### src/rtl/tp_strobe_stretch_if.sv
// Strobe-stretcher bus: fabric strobes and controls in, test-point pulses and event readback out.
interface tp_strobe_stretch_if #(
    parameter int unsigned NCH = 8,
    parameter int unsigned SW  = 8,
    parameter int unsigned ECW = 16
);
    localparam int unsigned CSW = (NCH > 1) ? $clog2(NCH) : 1;

    logic [NCH-1:0] STB_IN;
    logic [SW-1:0]  STRETCH;
    logic [CSW-1:0] CNT_SEL;
    logic           CNT_CLR;
    logic [NCH-1:0] TP_OUT;
    logic [ECW-1:0] CNT_OUT;
    logic [NCH-1:0] MERGED;

    modport master (
        output STB_IN, STRETCH, CNT_SEL, CNT_CLR,
        input  TP_OUT, CNT_OUT, MERGED
    );

    modport slave (
        input  STB_IN, STRETCH, CNT_SEL, CNT_CLR,
        output TP_OUT, CNT_OUT, MERGED
    );
endinterface

### src/rtl/tp_strobe_stretch.sv
// Stretches single-cycle fabric strobes into scope-visible test-point pulses and
// keeps a saturating per-channel event count so merged strobes remain accounted for.
module tp_strobe_stretch #(
    parameter int unsigned NCH = 8,
    parameter int unsigned SW  = 8,
    parameter int unsigned ECW = 16,
    parameter int unsigned GAP = 2
) (
    input logic                CLK,
    input logic                RST_B,
    tp_strobe_stretch_if.slave bus
);
    localparam int unsigned    GW      = $clog2(GAP + 1);
    localparam logic [SW-1:0]  ONE_SW  = SW'(1);
    localparam logic [GW-1:0]  ONE_GW  = GW'(1);
    localparam logic [GW-1:0]  GAP_LD  = GW'(GAP);
    localparam logic [ECW-1:0] CNT_MAX = '1;

    typedef enum logic [1:0] {IDLE, HOLD, LOW_GAP} state_e;

    state_e         state_q [NCH];
    state_e         state_d [NCH];
    logic [SW-1:0]  hold_q  [NCH];
    logic [SW-1:0]  hold_d  [NCH];
    logic [GW-1:0]  gap_q   [NCH];
    logic [GW-1:0]  gap_d   [NCH];
    logic [ECW-1:0] cnt_q   [NCH];
    logic [ECW-1:0] cnt_d   [NCH];

    logic [NCH-1:0] in_q, in_d;
    logic [NCH-1:0] tp_q, tp_d;
    logic [NCH-1:0] inc_q, inc_d;
    logic [NCH-1:0] mrg_ev_q, mrg_ev_d;
    logic [NCH-1:0] merged_q, merged_d;
    logic [ECW-1:0] cnt_out_q, cnt_out_d;
    logic [NCH-1:0] edge_c, start_c;
    logic [SW-1:0]  len_c;

    assign in_d   = bus.STB_IN;
    assign edge_c = bus.STB_IN & ~in_q;
    assign len_c  = (bus.STRETCH == '0) ? ONE_SW : bus.STRETCH;

    // Per-channel pulse FSM; the last gap cycle already accepts a new edge as if idle.
    always_comb begin
        start_c = '0;
        for (int i = 0; i < NCH; i++) begin
            state_d[i] = state_q[i];
            hold_d[i]  = hold_q[i];
            gap_d[i]   = gap_q[i];
            unique case (state_q[i])
                IDLE: begin
                    start_c[i] = edge_c[i];
                end
                HOLD: begin
                    hold_d[i] = hold_q[i] - ONE_SW;
                    if (hold_q[i] == ONE_SW) begin
                        state_d[i] = LOW_GAP;
                        gap_d[i]   = GAP_LD;
                    end
                end
                LOW_GAP: begin
                    gap_d[i] = gap_q[i] - ONE_GW;
                    if (gap_q[i] == ONE_GW) begin
                        state_d[i] = IDLE;
                        start_c[i] = edge_c[i];
                    end
                end
                default: state_d[i] = IDLE;
            endcase
            if (start_c[i]) begin
                state_d[i] = HOLD;
                hold_d[i]  = len_c;
            end
        end
    end

    // Event accounting lags the edge by one cycle; a clear on either cycle drops it.
    always_comb begin
        inc_d     = edge_c & {NCH{~bus.CNT_CLR}};
        mrg_ev_d  = edge_c & ~start_c & {NCH{~bus.CNT_CLR}};
        merged_d  = bus.CNT_CLR ? '0 : (merged_q | mrg_ev_q);
        tp_d      = '0;
        cnt_out_d = '0;
        for (int i = 0; i < NCH; i++) begin
            cnt_d[i] = cnt_q[i];
            if (bus.CNT_CLR) begin
                cnt_d[i] = '0;
            end else if (inc_q[i] && (cnt_q[i] != CNT_MAX)) begin
                cnt_d[i] = cnt_q[i] + ECW'(1);
            end
            tp_d[i] = (state_q[i] == HOLD);
        end
        if (32'(bus.CNT_SEL) < NCH) begin
            cnt_out_d = cnt_q[bus.CNT_SEL];
        end
    end

    // Input register keeps tracking through reset so a held level is never seen as an edge.
    always_ff @(posedge CLK) begin
        in_q <= in_d;
        if (!RST_B) begin
            tp_q      <= '0;
            inc_q     <= '0;
            mrg_ev_q  <= '0;
            merged_q  <= '0;
            cnt_out_q <= '0;
            for (int i = 0; i < NCH; i++) begin
                state_q[i] <= IDLE;
                hold_q[i]  <= '0;
                gap_q[i]   <= '0;
                cnt_q[i]   <= '0;
            end
        end else begin
            tp_q      <= tp_d;
            inc_q     <= inc_d;
            mrg_ev_q  <= mrg_ev_d;
            merged_q  <= merged_d;
            cnt_out_q <= cnt_out_d;
            for (int i = 0; i < NCH; i++) begin
                state_q[i] <= state_d[i];
                hold_q[i]  <= hold_d[i];
                gap_q[i]   <= gap_d[i];
                cnt_q[i]   <= cnt_d[i];
            end
        end
    end

    assign bus.TP_OUT  = tp_q;
    assign bus.CNT_OUT = cnt_out_q;
    assign bus.MERGED  = merged_q;

endmodule
### src/flat_wrapper.sv
// flat-port wrapper written by rule: the top's interface ports become plain ports
module tp_strobe_stretch_flat 
#(
    parameter int unsigned NCH = 8,
    parameter int unsigned SW  = 8,
    parameter int unsigned ECW = 16,
    parameter int unsigned GAP = 2
)
  (CLK, RST_B, bus_STB_IN, bus_STRETCH, bus_CNT_SEL, bus_CNT_CLR, bus_TP_OUT, bus_CNT_OUT, bus_MERGED);
  tp_strobe_stretch_if #(.NCH(NCH), .SW(SW), .ECW(ECW)) bus_i ();
  input logic CLK;
  input logic RST_B;
  input wire logic [$bits(bus_i.STB_IN)-1:0] bus_STB_IN;
  input wire logic [$bits(bus_i.STRETCH)-1:0] bus_STRETCH;
  input wire logic [$bits(bus_i.CNT_SEL)-1:0] bus_CNT_SEL;
  input wire logic [$bits(bus_i.CNT_CLR)-1:0] bus_CNT_CLR;
  output wire logic [$bits(bus_i.TP_OUT)-1:0] bus_TP_OUT;
  output wire logic [$bits(bus_i.CNT_OUT)-1:0] bus_CNT_OUT;
  output wire logic [$bits(bus_i.MERGED)-1:0] bus_MERGED;
  assign bus_i.STB_IN = bus_STB_IN;
  assign bus_i.STRETCH = bus_STRETCH;
  assign bus_i.CNT_SEL = bus_CNT_SEL;
  assign bus_i.CNT_CLR = bus_CNT_CLR;
  assign bus_TP_OUT = bus_i.TP_OUT;
  assign bus_CNT_OUT = bus_i.CNT_OUT;
  assign bus_MERGED = bus_i.MERGED;
  tp_strobe_stretch #(.NCH(NCH), .SW(SW), .ECW(ECW), .GAP(GAP)) u_core (.CLK(CLK), .RST_B(RST_B), .bus(bus_i));
endmodule
### config.mk
export PLATFORM = asap7
export DESIGN_NAME = tp_strobe_stretch_flat
export DESIGN_NICKNAME = d
export VERILOG_FILES = /design/src/rtl/tp_strobe_stretch_if.sv /design/src/rtl/tp_strobe_stretch.sv /design/src/flat_wrapper.sv
export SDC_FILE = /design/constraint.sdc
export NUM_CORES = 1
export LEC_CHECK = 0
export BUFFER_PORTS_ARGS = -buffer_cell BUFx4_ASAP7_75t_R
export CORE_UTILIZATION = 30
export CORNER = BC
export CTS_BUF_LIST = BUFx2_ASAP7_75t_R
export DETAILED_ROUTE_END_ITERATION = 7
export SYNTH_ARGS = -nofsm -noshare
export SYNTH_HDL_FRONTEND = slang
export SYNTH_SLANG_ARGS = --single-unit
### constraint.sdc
# times in ps, capacitances in fF
create_clock -name CLK -period 230 [get_ports CLK]
set_input_delay 46 -clock CLK [delete_from_list [all_inputs] [get_ports CLK]]
set_output_delay 46 -clock CLK [all_outputs]
set_load 1 [all_outputs]
Yosys cells after proc, flatten, opt, wreduce, memory -nomap -nowiden
Memory sizes are Yosys's and may differ from the RTL's. A register that Yosys moved wholly into a read port is not among the register bits.
Index checks and enable logic that the tools add are counted.
{"block": "totals", "register_bits": 40, "ram_bits": 224, "out_inout_bits": 32, "wordCells": 264, "mem_count": 4}
{"block": "classes", "addsub": 24, "eq_ne": 40, "n_mux": 131, "bitwise_logic": 41, "n_reduce_logical": 19}
{"memory": "u_core.cnt_q", "depth": 8, "width": 16, "rd": 9, "rd_ports_with_merged_regs": 1, "wr": 8, "line_no": "tp_strobe_stretch.sv:27", "source": "logic [ECW-1:0] cnt_q [NCH];"}
{"memory": "u_core.hold_q", "depth": 8, "width": 8, "rd": 8, "rd_ports_with_merged_regs": 0, "wr": 8, "line_no": "tp_strobe_stretch.sv:23", "source": "logic [SW-1:0] hold_q [NCH];"}
{"memory": "u_core.gap_q", "depth": 8, "width": 2, "rd": 8, "rd_ports_with_merged_regs": 0, "wr": 8, "line_no": "tp_strobe_stretch.sv:25", "source": "logic [GW-1:0] gap_q [NCH];"}
{"memory": "u_core.state_q", "depth": 8, "width": 2, "rd": 8, "rd_ports_with_merged_regs": 0, "wr": 8, "line_no": "tp_strobe_stretch.sv:21", "source": "state_e state_q [NCH];"}
{"op": "16-bit two-way mux", "count": 24}
{"op": "8-bit two-way mux", "count": 25}
{"op": "16-bit by 1-bit adder with 16-bit output (second input constant)", "count": 8}
{"op": "16-bit != test (second input constant)", "count": 8}
{"op": "2-bit two-way mux", "count": 48}
{"op": "8-bit by 1-bit == test with 1-bit output (second input constant)", "count": 8}
{"op": "8-bit by 1-bit subtractor with 8-bit output (second input constant)", "count": 8}
{"op": "2-bit one-hot mux with 3 select lines", "count": 8}
{"op": "8-bit bitwise AND", "count": 4}
{"op": "2-bit by 1-bit == test with 1-bit output (second input constant)", "count": 16}
{"op": "1-bit OR", "count": 32}
{"op": "2-bit one-hot mux with 2 select lines", "count": 8}
{"op": "2-bit == test (second input constant)", "count": 8}
{"op": "2-bit zero test", "count": 8}
{"op": "8-bit inverter", "count": 2}
{"op": "1-bit one-hot mux with 2 select lines", "count": 8}
{"op": "2-bit by 1-bit subtractor with 2-bit output (second input constant)", "count": 8}
{"op": "1-bit two-way mux", "count": 10}
{"op": "1-bit logical AND", "count": 8}
{"op": "8-bit zero test", "count": 1}
{"op": "8-bit OR", "count": 1}
{"op": "1-bit inverter", "count": 2}
{"op": "2-bit OR reduction", "count": 1}
{"op": "1-bit zero test", "count": 1}

Logic depth before layout (Yosys ltp)
{"block": "depth", "word_depth": 7, "mapped_depth": 7, "depth_no_buf": 5}

Worst setup path after synthesis
No wires, ideal clock.
{"block": "synth_timing", "path_kind": "register to register", "start": "memory u_core.cnt_q[5][4]", "end": "memory u_core.cnt_q[5][13]", "setup_time_ps": 15.0, "arrival_time_ps": 188.0, "setup_slack_ps": 26.9, "path_stages_with_launch": 6, "path_buffers": 0, "period_less_slack_ps": 203.1, "cell_sequence": "DFFHQNx1 > OR5x1 > OR3x1 > OR4x1 > XOR2x2 > AND2x2"}
{"element": "start, declared", "line_no": "tp_strobe_stretch.sv:27"}

==> impl_metrics.csv <==
group,metric,value,unit
yosys,yosys.cell_count.top_type,"DFFHQNx1",
routing,wirelength_m2,1940,µm
hold_path,hp-start,"bus_STRETCH[4]",
setup_path,crit_required,302,ps
place,pre_cts_slack,13.3,ps
finish,final_nets,1747,
cts,cts_sinks,280,
timing,fin_ws,19.3,ps
power_and_ir_drop,ir_worst_vdd,0.00423,V
routing,vias,14784,
routing,wl_per_cell,2.20,µm
finish,finalNonFillerCells,1999,
cts,clk_latency,77,ps
yosys,synth_common_cells,"DFFHQNx1, INVx1, AND3x1, NAND2x1, OR3x1",
place,io_buffers,53,
timing,finClkSkew,6.03,ps
yosys,ys_ff_latch,280,
grt,grt_overflow,0,
yosys,synth_cell_types,42,
yosys,syn_nets,1641,
routing,dr_wl_m3,2080,µm
grt,grt_max_degree,47,
timing,setup_violations,0,
yosys,syn_area_per_cell,0.128,µm²
cts,cts_tree,"done",
timing,fmax,4750,MHz
finish,drive_gt1_share,32.0,%
setup_path,max_stage_delay,51,ps
timing,timing.final.crit_share,91.6,%
power_and_ir_drop,cellPowerDensity,16500,nW/µm²
routing,drt_iter0_drc,426,
finish,regArea,81.6,µm²
routing,drtAntennaViolNets,0,
cts,htree_levels,2,
yosys,netlist_area,208,µm²
yosys,synthAdderAreaFrac,0,%
setup_path,cp.buffers_inverters,0,
flow_run,maxCapViolCount,0,
grt,grt_pass1_wl,6850,µm
grt,grt_pass1_vias,13664,
place,place_inst,1884,
floorplan,rows,97,
setup_path,r2r-start,"u_core.cnt_q[6][2]",
place,postPlaceCellArea,219,µm²
yosys,async_flop_share,0,%
setup_path,worst_setup_path_end_kind,"register",
setup_path,critPathTopFamily,"simple AND/OR/NAND/NOR gates",
routing,firstDrtPassIters,4,
yosys,synth_compound_area_share,21.7,%
finish,multi_input_area,112,µm²
floorplan,coreArea,687,µm²
yosys,synth_area_leader_cell,"DFFHQNx1",
floorplan,initial_core_util,30.2,%
cts,ctsResizeCount,0,
timing,slew_viol_final,0,
timing,hold_violations,0,
finish,area_delta_synth_final,9.33,%
yosys,synth_warnings,1,
routing,routed_wl,4400,µm
yosys,synth_xor_area_share,4.16,%
cts,clk_pin_slew,20,ps
power_and_ir_drop,p_leak,145,nW
timing,finalSetupTns,0,ps
yosys,synthTopCellsByArea,"DFFHQNx1, AND3x1, OA211x2",
hold_path,min_delay_path_depth,4,
setup_path,crit_path_top_delay_cell,"OR5x1",
power_and_ir_drop,total_power,3.73,mW
finish,antenna_cells,0,
yosys,synth_comb_area_leader,"simple AND/OR/NAND/NOR gates",
place,place_congestion,0.574,
finish,fillers,3144,
finish,utilization,33.0,%
floorplan,die_w,28.3,µm
routing,drc,0,
cts,numCtsBuffers,49,
cts,cts_setup_buffers,0,
yosys,yosysSeqAreaShare,39.3,%
floorplan,die_area,801,µm²
setup_path,crit_cells,5,
setup_path,crit_fanout,8,
floorplan,io_pins,54,
yosys,synthCells,1619,
cts,clock_path_buffers,3,
routing,routed.top_layer,"M5",
cts,clockRootBuffer,"BUFx2",
cts,cts_hold_buffers,30,
timing,finalCriticalPeriod,211,ps
status,run_status,"finished clean",
floorplan,die_h,28.3,µm
routing,dr_wl_m4,299,µm
routing,vias_per_cell,7.40,
yosys,synth-simple-area-share,28.0,%
setup_path,critPathLaunch,"u_core.cnt_q[6][2]",
timing,rsz0062_at_grt,"false",
grt,track_usage,6.50,%
yosys,yosys_most_used_dff,"DFFHQNx1",
timing,worst_pin_slew,127,ps
timing,hold_ws,10.0,ps
hold_path,hold_path_class,"input port to register",
setup_path,rr_worst_depth,5,
setup_path,start_kind,"register",
setup_path,cp_cell_sequence,"OR5x1 > OR4x1 > NAND2x1 > XNOR2x2 > AND2x2",
place,hpwlAfterDp,3110,µm
yosys,synth_top_area_share,39.3,%
setup_path,critPathArrivalTime,283,ps
timing,relSlewSlack,60.3,%
setup_path,critPathKind,"register to register",
finish,final_cell_area,227,µm²
==> area by class of cell <==
class	count	area share (%)
multi-input combinational	1078	49.2
sequential	280	36.0
timing repair buffer	141	5.74
inverter	175	3.37
tap	243	3.12
clock buffer	73	2.35
clock inverter	9	0.231
==> tightest hold or removal path, cell delays in order <==
cell	delay [ps]
BUFx2	11
BUFx4	24
AOI21x1	11
AOI21x1	7
==> routing by layer <==
metal	global-route usage (%)	vias to the layer above
M1	-	5878
M3	12.7	591
M6	0	0
M5	1.28	0
M7	0	-
M2	16.2	8223
M4	1.50	92
==> registers in the layout, indices dropped and copies added, names as in the netlist <==
signal,count
u_core.in_q,8
u_core.bus.TP_OUT,8
u_core.gap_q,16
u_core.hold_q,64
u_core.mrg_ev_q,8
u_core.bus.MERGED,8
u_core.bus.CNT_OUT,16
u_core.cnt_q,128
u_core.inc_q,8
u_core.state_q,16
==> kinds of logic after synthesis <==
family,count (synthesis)
buffers and inverters,261
AO/OA/AOI/OAI,401
AND/OR/NAND/NOR,624
XOR/XNOR,53
flip-flops,280
==> power by group <==
group | switching, mW | internal, mW | total [mW]
sequential | 0.0789 | 1.93 | 2.01
combinational | 0.302 | 0.316 | 0.618
clock | 0.680 | 0.423 | 1.10
==> worst paths after layout <==
check	end	slack, ps
worst max-delay path	u_core.cnt_q[6][1]	19
worst min-delay path	u_core.hold_q[0][44]	10
worst max register to register	u_core.cnt_q[6][1]	19
worst min register to register	u_core.bus.MERGED[4]	33
==> cell usage in the layout (no fill, tap or decap), types with 72 or more instances in the layout <==
master	n
AND2x2	84
AND3x1	127
AO21x1	75
BUFx2	106
DFFHQNx1	280
INVx1	175
NAND2x1	121
OA211x2	93
OA21x2	72
OR3x1	95
(Power assumes the default switching activity.)
